[src/rtl/matmul_tile_agu_v2.sv]
// matmul_tile_agu_v2 -- tile address generator for a blocked matrix multiply.
//
// For a job of M x N output tiles with K reduction steps it emits, in order:
//   for mi, for ni: { for ki: A(mi,ki), B(ki,ni) } then C(mi,ni)
// Disabled phases (phase_en) are skipped without bubbles. Addresses are built
// from accumulating row/column offsets, so there are no multipliers.
//
// Ports
//   clk, rst              : clock, synchronous active-high reset
//   start, abort          : job launch (IDLE only) / cancel running job
//   cfg_m/n/k             : tile counts, latched in INIT
//   base_*/stride_*       : per-matrix base and row stride, latched in INIT
//   phase_en              : bit0 A, bit1 B, bit2 C
//   addr_valid/ready      : valid/ready handshake for addr, addr_id, addr_last
//   busy, done            : job active / one-cycle completion pulse

package matmul_tile_agu_v2_pkg;
  typedef enum logic [1:0] {MAT_INVALID = 2'd0, MAT_A = 2'd1, MAT_B = 2'd2, MAT_C = 2'd3} matrix_id_t;
  typedef enum logic [1:0] {AGU_IDLE = 2'd0, AGU_INIT = 2'd1, AGU_GEN = 2'd2} tile_agu_state_t;
  typedef enum logic [1:0] {PH_A = 2'd0, PH_B = 2'd1, PH_C = 2'd2} tile_phase_t;
endpackage

module matmul_tile_agu_v2
  import matmul_tile_agu_v2_pkg::*;
#(
  parameter int ADDR_W    = 16,
  parameter int DIM_W     = 8,
  parameter int TILE_SIZE = 16
) (
  input  logic              clk,
  input  logic              rst,
  input  logic              start,
  input  logic              abort,
  input  logic [DIM_W-1:0]  cfg_m,
  input  logic [DIM_W-1:0]  cfg_n,
  input  logic [DIM_W-1:0]  cfg_k,
  input  logic [ADDR_W-1:0] base_a,
  input  logic [ADDR_W-1:0] base_b,
  input  logic [ADDR_W-1:0] base_c,
  input  logic [ADDR_W-1:0] stride_a,
  input  logic [ADDR_W-1:0] stride_b,
  input  logic [ADDR_W-1:0] stride_c,
  input  logic [2:0]        phase_en,
  input  logic              addr_ready,
  output logic              addr_valid,
  output logic [ADDR_W-1:0] addr,
  output matrix_id_t        addr_id,
  output logic              addr_last,
  output logic              busy,
  output logic              done
);

  localparam logic [ADDR_W-1:0] TILE = ADDR_W'(TILE_SIZE);
  localparam logic [DIM_W-1:0]  ONE  = DIM_W'(1);

  tile_agu_state_t state, state_nxt;
  tile_phase_t     ph;
  logic            done_r, done_nxt;

  // latched job config
  logic [DIM_W-1:0]  m_r, n_r, k_r;
  logic [ADDR_W-1:0] base_a_r, base_b_r, base_c_r;
  logic [ADDR_W-1:0] stride_a_r, stride_b_r, stride_c_r;
  logic [2:0]        en_r;

  // loop counters and accumulated offsets
  logic [DIM_W-1:0]  mi, ni, ki;
  logic [ADDR_W-1:0] row_a;   // mi*stride_a
  logic [ADDR_W-1:0] row_c;   // mi*stride_c
  logic [ADDR_W-1:0] koff;    // ki*TILE
  logic [ADDR_W-1:0] kb;      // ki*stride_b
  logic [ADDR_W-1:0] ncol;    // ni*TILE

  logic xfer, is_last, k_end, n_end, m_end, empty_in;

  // First phase of an (mi,ni) block; C alone skips the k loop entirely.
  function automatic tile_phase_t first_phase(input logic [2:0] en);
    if (en[0])      return PH_A;
    else if (en[1]) return PH_B;
    else            return PH_C;
  endfunction

  assign empty_in = (cfg_m == '0) || (cfg_n == '0) || (cfg_k == '0) || (phase_en == 3'b000);
  assign xfer     = (state == AGU_GEN) && addr_ready;
  assign k_end    = (ki == k_r - ONE);
  assign n_end    = (ni == n_r - ONE);
  assign m_end    = (mi == m_r - ONE);
  // Final address: last (mi,ni) block, and either its C or, with C off,
  // the last enabled of A/B at ki=K-1.
  assign is_last  = m_end && n_end &&
                    ((ph == PH_C) || (k_end && !en_r[2] && ((ph == PH_B) || !en_r[1])));

  always_comb begin
    state_nxt = state;
    done_nxt  = 1'b0;
    case (state)
      AGU_IDLE: if (start) state_nxt = AGU_INIT;
      AGU_INIT: begin
        if (abort) state_nxt = AGU_IDLE;
        else if (empty_in) begin
          // nothing to emit: finish straight away
          state_nxt = AGU_IDLE;
          done_nxt  = 1'b1;
        end else state_nxt = AGU_GEN;
      end
      AGU_GEN: begin
        if (abort) state_nxt = AGU_IDLE;
        else if (xfer && is_last) begin
          state_nxt = AGU_IDLE;
          done_nxt  = 1'b1;
        end
      end
      default: state_nxt = AGU_IDLE;
    endcase
  end

  always_ff @(posedge clk) begin
    if (rst) begin
      state      <= AGU_IDLE;
      done_r     <= 1'b0;
      ph         <= PH_A;
      m_r        <= '0;
      n_r        <= '0;
      k_r        <= '0;
      base_a_r   <= '0;
      base_b_r   <= '0;
      base_c_r   <= '0;
      stride_a_r <= '0;
      stride_b_r <= '0;
      stride_c_r <= '0;
      en_r       <= '0;
      mi         <= '0;
      ni         <= '0;
      ki         <= '0;
      row_a      <= '0;
      row_c      <= '0;
      koff       <= '0;
      kb         <= '0;
      ncol       <= '0;
    end else begin
      state  <= state_nxt;
      done_r <= done_nxt;
      if (state == AGU_INIT) begin
        m_r        <= cfg_m;
        n_r        <= cfg_n;
        k_r        <= cfg_k;
        base_a_r   <= base_a;
        base_b_r   <= base_b;
        base_c_r   <= base_c;
        stride_a_r <= stride_a;
        stride_b_r <= stride_b;
        stride_c_r <= stride_c;
        en_r       <= phase_en;
        ph         <= first_phase(phase_en);
        mi         <= '0;
        ni         <= '0;
        ki         <= '0;
        row_a      <= '0;
        row_c      <= '0;
        koff       <= '0;
        kb         <= '0;
        ncol       <= '0;
      end else if (xfer && !abort) begin
        if (ph == PH_A && en_r[1]) begin
          ph <= PH_B;
        end else if (ph != PH_C && !k_end) begin
          // next reduction step; A/B phase implies en_r[1:0] != 0
          ki   <= ki + ONE;
          koff <= koff + TILE;
          kb   <= kb + stride_b_r;
          ph   <= en_r[0] ? PH_A : PH_B;
        end else if (ph != PH_C && en_r[2]) begin
          ph <= PH_C;
        end else begin
          // block (mi,ni) finished: rewind k, step n then m
          ki   <= '0;
          koff <= '0;
          kb   <= '0;
          ph   <= first_phase(en_r);
          if (!n_end) begin
            ni   <= ni + ONE;
            ncol <= ncol + TILE;
          end else begin
            ni    <= '0;
            ncol  <= '0;
            mi    <= mi + ONE;
            row_a <= row_a + stride_a_r;
            row_c <= row_c + stride_c_r;
          end
        end
      end
    end
  end

  // Outputs are decoded from held registers, so they stay stable under stall.
  always_comb begin
    addr_valid = 1'b0;
    addr       = '0;
    addr_id    = MAT_INVALID;
    addr_last  = 1'b0;
    if (state == AGU_GEN) begin
      addr_valid = 1'b1;
      addr_last  = is_last;
      case (ph)
        PH_A: begin addr = base_a_r + row_a + koff; addr_id = MAT_A; end
        PH_B: begin addr = base_b_r + kb + ncol;    addr_id = MAT_B; end
        default: begin addr = base_c_r + row_c + ncol; addr_id = MAT_C; end
      endcase
    end
  end

  assign busy = (state != AGU_IDLE);
  assign done = done_r;

endmodule

[config.mk]
export PLATFORM = asap7
export DESIGN_NAME = matmul_tile_agu_v2
export DESIGN_NICKNAME = d
export VERILOG_FILES = /design/src/rtl/matmul_tile_agu_v2.sv
export SDC_FILE = /design/constraint.sdc
export NUM_CORES = 1
export LEC_CHECK = 0
export ABC_AREA = 1
export BUFFER_PORTS_ARGS = -buffer_cell BUFx3_ASAP7_75t_R
export CELL_PAD_IN_SITES_DETAIL_PLACEMENT = 1
export CELL_PAD_IN_SITES_GLOBAL_PLACEMENT = 2
export CORE_MARGIN = 1
export CORE_UTILIZATION = 25
export CORNER = TC
export DETAILED_ROUTE_END_ITERATION = 10
export PLACE_DENSITY = 0.57
export REMOVE_ABC_BUFFERS = 1
export SYNTH_ARGS = -nofsm -noshare
export SYNTH_HDL_FRONTEND = slang
export SYNTH_SLANG_ARGS = --single-unit
[constraint.sdc]
# times in ps, capacitances in fF
create_clock -name clk -period 1410 [get_ports clk]
set_input_delay 282 -clock clk [delete_from_list [all_inputs] [get_ports clk]]
set_output_delay 282 -clock clk [all_outputs]
set_load 3 [all_outputs]
==> results.yml, run 1 <==
timing:
  min_period_ps: 839
  rsz0062_at_grt: "false"
  skew_ps: 9.23
  slew_viol_final: 0
  maxSlewHeadroom_pct: 27.7
  hold_viol: 0
  finalSetupTns_ps: 0
  fin_crit_sh_pct: 59.5
  max_slew.worst_pin.slew_ps: 231
  max_freq_ghz: 1.19
  setup_viol: 0
logic_synthesis:
  yosys.area.top_type_share_pct: 25.9
  postSynth.asyncResetShare_pct: 0
  yosysWarnings: 1
  synth_largest_area_cell: "DFFHQNx1"
  ys_seq_area_share_pct: 25.9
  synth_cells: 2116
  synth_area_um2: 253
  yosys-top-cells-area: "DFFHQNx1, AOI21x1, XOR2x2"
  avgSynthCellArea_um2: 0.119
  ys_ff_latch: 224
  synthDistinctLibCells: 39
  synth-main-ff-cell: "DFFHQNx1"
finish:
  antennaDiodeCount: 0
  nNetsFinal: 2385
  layout-drive-gt1-share_pct: 31.6
  final_cell_mix: "INVx1, NOR2x1, DFFHQNx1, NAND2x1, AOI21x1"
  syn2layout_area_growth_pct: 9.13
  fin_area_um2: 276
  layout.cells.most_common: "INVx1"
drt:
  wl_um: 6290
  vias_per_cell: 6.84
  ant_nets: 0
  dr.pass1.iters: 3
  wl_m3_um: 3180
  route.m4.wl_um: 195
  drc: 0
  top_layer_used: "M5"
  vias: 17200
  drt-m2-wl_um: 2760
  wl_per_cell_um: 2.50
  drtIter0Drc: 205
floorplan:
  num_rows: 117
  core_mm2: 0.00100
  start_util_pct: 25.2
  dieArea_mm2: 0.00114
  ios: 150
  die_x_um: 33.8
  fp.dieH_um: 33.8
grt:
  first_global_vias: 17000
  grt_max_degree: 96
  grtUsageTotal_pct: 6.61
  grt_overflow: 0
  grt_pass1_wl_um: 9600
clock_network:
  clockBufferDepth: 3
  numCtsBuffers: 17
  h-tree-depth: 1
  cts_sinks: 224
  clk_pin_slew_ps: 16
  cts_hold_buf: 0
  worstSkewPairLatency_ps: 92
  cts_resized: 0
  post-cts-setup-buffer-count: 0
  cts_root_buf: "BUFx8"
  cts_tree: "done"
worst_setup_path:
  endpoint_kind: "primary output"
  cp.required_ps: 1128
  critPathMaxFanout: 13
  crit_type: "reg -> out"
  critPathArrivalTime_ps: 557
  start_kind: "flip-flop"
power_and_ir_drop:
  p_leak_nw: 254
  p_per_area_mw_per_mm2: 1890
  irDropWorstVdd_v: 0.000961
run:
  drv_cap: 0
placed_design:
  port_buffers: 149
  hpwl_um: 4990
  place_congestion: 0.563
  place_area_um2: 269
outcome:
  status: "completed"
hold_path:
  holdCritPathClass: "reg -> reg"
[worst max-delay path, stage by stage, from the launching register on]
cell and delay (ps):
DFFHQNx1 91, INVx1 88, NAND2x1 62, INVx1 43, AOI21x1 83, NOR2x1 57
BUFx3 36
[registers in the layout (all words and copies together) (netlist names), 12 cells and up]
name and cells:
stride_a_r 16, stride_c_r 16, row_c 16, base_c_r 16, base_b_r 16, stride_b_r 16, base_a_r 16, row_a 16
ncol 12, koff 12, kb 16
[path summary, 6_finish.rpt]
path                            cells past startpoint             end      startpoint  slack (ps)
worst max-delay path                                6       addr_last           ph[1]         571
worst min-delay path                                1  stride_a_r[12]  stride_a_r[12]          56
worst max register to register                      8   stride_c_r[6]        state[1]         793
worst min register to register                      1  stride_a_r[12]  stride_a_r[12]          56
[stage by stage]
stage                     cells  util (%)  hold WS, ps  worst slack, ps  power [mW]
after floorplan            2036         -         54.5              371       0.343
after global placement     2489      26.8         56.2              671       0.364
after detailed placement   2489      26.8         57.1              665       0.364
after CTS                  2516      27.4         57.1              562       0.528
after global routing       2517      27.5         58.4              541       0.542
final                      2517      27.5         55.9              571       0.521
[final cells by class]
cell class / count / area, um2
fillers: 5423 / 727
well taps: 293 / 8.54
clock buffers: 23 / 5.85
multi-input cells: 1506 / 167
inverters: 306 / 13.6
clock inverters: 4 / 0.642
flip-flops and latches: 224 / 65.3
repair buffers: 161 / 14.5
[Yosys cell counts (2+ instances only)]
library cell	number
OR3x1	18
XOR2x2	131
DFFHQNx1	224
OA21x2	179
XOR2x1	2
AOI211x1	4
OR4x1	8
BUFx3	9
OAI21x1	106
FAx1	41
AOI22x1	7
AND3x1	26
OR2x2	9
AND2x2	93
AO21x1	109
AND4x1	2
BUFx6f	8
NAND2x2	2
XNOR2x2	43
INVx2	3
NAND3x1	27
NAND2x1	207
OA211x2	40
NOR2x1	224
BUFx2	63
AO22x1	4
AOI21x1	192
OAI22x1	3
INVx1	302
NOR2x2	2
MAJx2	7
NOR3x1	13
AO32x1	2
[cells by family (layout without fill, tap and decap cells)]
logic type	Yosys count	in the layout	share of synthesized area, %
flip-flops	224	224	25.9
XOR/XNOR	176	176	11.2
adder cells (fa/ha/maj)	48	48	3.68
buffers and inverters	386	494	7.93
AO/OA/AOI/OAI	648	648	27.9
AND/OR/NAND/NOR	634	634	23.4
[per-layer routing]
metal  track usage [%]  up-vias
M1                   -     6915
M2                15.4     9813
M3                14.2      363
M4                1.17      125
M5                1.08        0
M6                   0        0
M7                   0        -
[report_power, final]
part	leakage (nW)	switching (mW)	internal [mW]
combinational	195	0.0734	0.0639
sequential	49.7	0.0123	0.207
clock	9.50	0.0761	0.0876
total	254	0.162	0.359
No activity file was read; power rests on OpenSTA's default activity.
==> inputs of run 2 (changes only) <==
ABC_AREA = 0   (was 1)
clock period = 870 ps   (was 1410 ps; I/O delays follow)
==> run 2 against run 1 <==
Clock skew is 1.5 ps higher. Global-route usage is 0.15 points higher. Synthesized cell count shrank 17%. Synthesized area down 11%. Routed wire length decreased by 6.6%. Critical path depth rose by 6. Cell count shrank 16%. Via count fell by 8.5%. Die area shrank 9.9%. Worst setup slack worse by 510 ps. Largest cell class unchanged. Largest power group unchanged.
==> results.yml, run 2 <==
outcome:
  status: "completed"
clock_network:
  cts_resized: 0
  cts_root_buf: "BUFx8"
  clk_pin_slew_ps: 16
  cts_hold_buf: 0
  cts_tree: "done"
  post-cts-setup-buffer-count: 0
  worstSkewPairLatency_ps: 91
  clockBufferDepth: 3
  h-tree-depth: 1
  numCtsBuffers: 17
  cts_sinks: 224
logic_synthesis:
  avgSynthCellArea_um2: 0.129
  postSynth.asyncResetShare_pct: 0
  yosys.area.top_type_share_pct: 28.9
  synth_largest_area_cell: "DFFHQNx1"
  synthDistinctLibCells: 38
  ys_seq_area_share_pct: 28.9
  synth_cells: 1750
  yosysWarnings: 1
  synth-main-ff-cell: "DFFHQNx1"
  yosysMostFrequentCell: "DFFHQNx1"
  synth_area_um2: 226
  ys_ff_latch: 224
  yosys-top-cells-area: "DFFHQNx1, XNOR2x2, OA211x2"
  synthTopCellsByCount: "DFFHQNx1, INVx1, OA211x2"
floorplan:
  dieArea_mm2: 0.00103
  ios: 150
  num_rows: 111
  fp.dieH_um: 32.1
  die_x_um: 32.1
  core_um2: 900
  start_util_pct: 25.1
timing:
  min_period_ps: 814
  rsz0062_at_grt: "false"
  slew_viol_final: 0
  post-route-worst-setup-slack_ps: 56.0
  maxSlewHeadroom_pct: 16.1
  fin_crit_sh_pct: 93.6
  setup_viol: 0
  finalSetupTns_ps: 0
  max_slew.worst_pin.slew_ps: 269
  skew_ps: 10.7
  max_freq_ghz: 1.23
  hold_viol: 0
drt:
  ant_nets: 0
  dr.pass1.iters: 4
  vias: 15800
  drtIter0Drc: 245
  vias_per_cell: 7.45
  drc: 0
  wl_per_cell_um: 2.78
  wl_um: 5880
worst_setup_path:
  cp.required_ps: 696
  r2r_setup_slack_ps: 281
  endpoint_kind: "primary output"
  critPathArrivalTime_ps: 640
  start_kind: "flip-flop"
  critPathMaxFanout: 6
  timing.rr.end: "ncol[15]"
  crit_type: "reg -> out"
  r2r_start: "k_r[1]"
  rr_worst_depth: 10
finish:
  layout.cells.most_common: "DFFHQNx1"
  layout-drive-gt1-share_pct: 45.7
  nNetsFinal: 1996
  layout.cells.non_filler: 2115
  utilization_pct: 27.5
  syn2layout_area_growth_pct: 9.66
  final_cell_mix: "DFFHQNx1, BUFx3, INVx1, OA211x2, NAND2x1"
  antennaDiodeCount: 0
grt:
  grt_overflow: 0
  grt_pass1_wl_um: 8780
  first_global_vias: 15200
  grt_max_degree: 126
  grtUsageTotal_pct: 6.76
power_and_ir_drop:
  irDropWorstVdd_v: 0.00128
  combPwrFrac_pct: 16.6
  clock_power_share_pct: 38.0
  internal_power_mw: 0.548
  p_per_area_mw_per_mm2: 3020
  pwr-share-seq_pct: 45.4
  p_sw_mw: 0.200
  p_sw_share_pct: 26.8
  power_mw: 0.748
  p_leak_nw: 240
hold_path:
  hold_path_depth: 1
  min-delay-start: "en_r[0]"
  holdCritPathClass: "reg -> reg"
  holdPathEnd: "en_r[0]"
placed_design:
  dp_slack_ps: 150
  placedCellCount: 2086
  place_congestion: 0.540
  hpwl_um: 4430
  port_buffers: 149
run:
  drv_cap: 0
run 2: worst max path at each step:
| stage | endpoint | from | slack, ps | depth (start not counted) |
|---|---|---|---|---|
| 2_1_floorplan | ncol[5] | state[0] | -147 | 6 |
| 3_3_place_gp | addr[14] | ncol[5] | 159 | 12 |
| 3_5_place_dp | addr[14] | ncol[5] | 150 | 12 |
| 4_1_cts | addr[14] | ncol[5] | 50 | 12 |
| 5_1_grt | addr[14] | ncol[5] | 30 | 12 |
| 6_report | addr[14] | ncol[5] | 56 | 12 |
run 2: power by group through the flow:
stage	sequential, mW	clock (mW)	combinational, mW
2_1_floorplan	0.347	0	0.102
3_3_place_gp	0.350	0	0.124
3_5_place_dp	0.350	0	0.124
4_1_cts	0.341	0.291	0.125
5_1_grt	0.341	0.301	0.131
6_report	0.340	0.284	0.124
run 2: cell type report:
cell class | count | area [um2]
fill | 4606 | 652
multi-input combinational | 1275 | 147
sequential | 224 | 65.3
timing repair buffer | 161 | 14.3
tap | 278 | 8.11
inverter | 148 | 6.50
clock buffer | 25 | 6.46
clock inverter | 4 | 0.467
run 2: through the flow:
step | hold slack, ps | cell area (um2)
final | 59.4 | 248
after global routing | 62.6 | 248
after CTS | 59.4 | 248
after detailed placement | 59.3 | 241
after global placement | 58.5 | 241
after floorplan | 56.5 | 218
run 2: worst max-delay path, stage by stage (launching register included):
cell	delay (ps)
DFFHQNx1	71
INVx1	34
FAx1	128
OA22x2	53
OA31x2	32
OA21x2	26
MAJx2	29
OA21x2	29
AO21x1	24
XNOR2x2	26
AO22x1	30
AO221x1	42
BUFx3	27
run 2: per-layer routing:
metal | part of all wire, % | wire length [um] | track usage (%) | vias up
M7 | 0 | 0 | 0 | -
M6 | 0 | 0 | 0 | 0
M5 | 2.3 | 137 | 1.14 | 0
M4 | 4.9 | 291 | 1.44 | 116
M3 | 49 | 2880 | 14.0 | 493
M2 | 44 | 2570 | 16.2 | 9060
M1 | - | - | - | 6084
run 2: kinds of logic after synthesis:
logic type	Yosys count	share of synthesized area, %
AO/OA/AOI/OAI	405	20.8
adder cells (fa/ha/maj)	112	7.83
XOR/XNOR	193	13.7
buffers and inverters	251	6.20
AND/OR/NAND/NOR	565	22.5
flip-flops	224	28.9
==> inputs of run 3 (changes only) <==
GPL_TIMING_DRIVEN = 0   (was unset)
HOLD_SLACK_MARGIN = 15.0   (was unset)
clock period = 762 ps   (was 870 ps; I/O delays follow)
==> run 3 against run 2 <==
Routed wire length shrank 1.8%. Clock power rose by 21%. Critical path type unchanged. Register-to-register slack got worse by 240 ps.
==> results.yml, run 3 (synthesized netlist as in run 2, its figures left out) <==
outcome:
  status: "completed"
floorplan:
  fp.dieH_um: 32.1
  dieArea_mm2: 0.00103
  ios: 150
  num_rows: 111
  start_util_pct: 25.1
  die_x_um: 32.1
  core_um2: 900
grt:
  grt_overflow: 0
  grt_pass1_wl_um: 8680
  first_global_vias: 15200
  grtUsageTotal_pct: 6.62
  grt_max_degree: 68
drt:
  drtIter0Drc: 264
  vias_per_cell: 7.39
  wl_um: 5770
  ant_nets: 0
  drc: 0
  wl_per_cell_um: 2.67
  vias: 15900
  dr.pass1.iters: 3
power_and_ir_drop:
  p_leak_nw: 255
  internal_power_mw: 0.654
  pwr-share-seq_pct: 44.0
  clock_power_share_pct: 39.0
  p_sw_mw: 0.230
  combPwrFrac_pct: 17.0
  irDropWorstVdd_v: 0.00179
  p_sw_share_pct: 26.0
  p_per_area_mw_per_mm2: 3470
timing:
  rsz0062_at_grt: "true"
  max_freq_ghz: 1.35
  max_slew.worst_pin.slew_ps: 276
  finalSetupTns_ps: 0
  hold_viol: 0
  setup_viol: 0
  fin_crit_sh_pct: 97.3
  maxSlewHeadroom_pct: 13.7
  min_period_ps: 741
  slew_viol_final: 0
  skew_ps: 9.78
placed_design:
  placedCellCount: 2089
  port_buffers: 149
  hpwl_um: 4450
  place_area_um2: 243
  place_congestion: 0.544
finish:
  fin_area_um2: 255
  antennaDiodeCount: 0
  layout.cells.most_common: "DFFHQNx1"
  syn2layout_area_growth_pct: 12.9
  multi_input_comb_area_um2: 147
  layout.cells.non_filler: 2159
  final_cell_mix: "DFFHQNx1, BUFx3, OA211x2, INVx1, NAND2x1"
  layout-drive-gt1-share_pct: 47.5
  fill_cells: 4688
  seq_area_um2: 65.4
  nNetsFinal: 2040
clock_network:
  clockBufferDepth: 3
  cts_sinks: 224
  numCtsBuffers: 17
  clk_pin_slew_ps: 16
  cts_tree: "done"
  cts_hold_buf: 0
  cts_root_buf: "BUFx8"
  worstSkewPairLatency_ps: 91
  h-tree-depth: 1
worst_setup_path:
  cp.required_ps: 610
  crit_top_cell: "OA21x2"
  path_delay_family: "compound AO/OA/AOI/OAI gates"
  crit_slowest_cell: "DFFHQNx2"
  crit_buf_inv: 3
  worst_path_largest_cell_delay_ps: 75
  critPathMaxFanout: 6
  worstPathCellList: "INVx1 > FAx1 > BUFx3 > XNOR2x2 > OR2x2 > OR2x2 > OA21x2 > OA21x2 > OR3x1 > OA211x2 > XNOR2x2 > AO22x1 > OA21x2 > BUFx3"
  critPathArrivalTime_ps: 589
  start_kind: "flip-flop"
  endpoint_kind: "primary output"
  crit_type: "reg -> out"
hold_path:
  holdCritPathClass: "reg -> reg"
run:
  drv_cap: 0
## run 3: final timing paths
kind	startpoint	to	slack, ps	depth (start not counted)
worst max-delay path	row_a[5]	addr[15]	21	14
worst min-delay path	en_r[0]	en_r[0]	58	1
worst max register to register	state[1]	mi[2]	45	12
worst min register to register	en_r[0]	en_r[0]	58	1
## run 3: cell type report
| class | count | area share (%) |
|---|---|---|
| clock buffers | 25 | 2.78 |
| clock inverters | 4 | 0.252 |
| inverters | 148 | 2.56 |
| multi-input cells | 1275 | 57.5 |
| flip-flops and latches | 224 | 25.7 |
| well taps | 278 | 3.18 |
| repair buffers | 205 | 8.06 |
## run 3: repair_timing
| item | CTS | global route |
|---|---|---|
| endpoints found under the setup margin | 6 | 6 |
| gates resized for setup | 2 | 7 |
| setup buffers | 15 | 24 |
| pin swaps | 9 | 12 |
## run 3: through the flow
| step | total power [mW] | setup WS, ps | hold WS (ps) | utilization (%) |
|---|---|---|---|---|
| after CTS | 0.890 | 0.0668 | 59.3 | 28.0 |
| after floorplan | 0.513 | -255 | 56.5 | - |
| after global placement | 0.552 | -571 | 59.1 | 26.6 |
| after global routing | 0.911 | -2.05 | 61.2 | 28.3 |
| final | 0.884 | 20.7 | 58.4 | 28.3 |
| after detailed placement | 0.545 | 29.4 | 59.2 | 27.0 |
## run 3: power by group through the flow
| stage | Sequential (mW) | Clock (mW) | Combinational (mW) |
|---|---|---|---|
| global route | 0.390 | 0.364 | 0.158 |
| floorplan | 0.397 | 0 | 0.116 |
| finish | 0.389 | 0.345 | 0.150 |
| detailed placement | 0.400 | 0 | 0.146 |
| CTS | 0.389 | 0.352 | 0.148 |
| global placement | 0.401 | 0 | 0.151 |
## run 3: per-layer routing
layer	share of wire, %	vias to the layer above	routed length [um]	GRT usage, %
M1	-	6171	-	-
M6	0	0	0	0
M5	3.1	0	178	1.33
M2	44	9221	2560	15.9
M7	0	-	0	0
M3	49	439	2820	13.7
M4	3.8	117	220	1.16
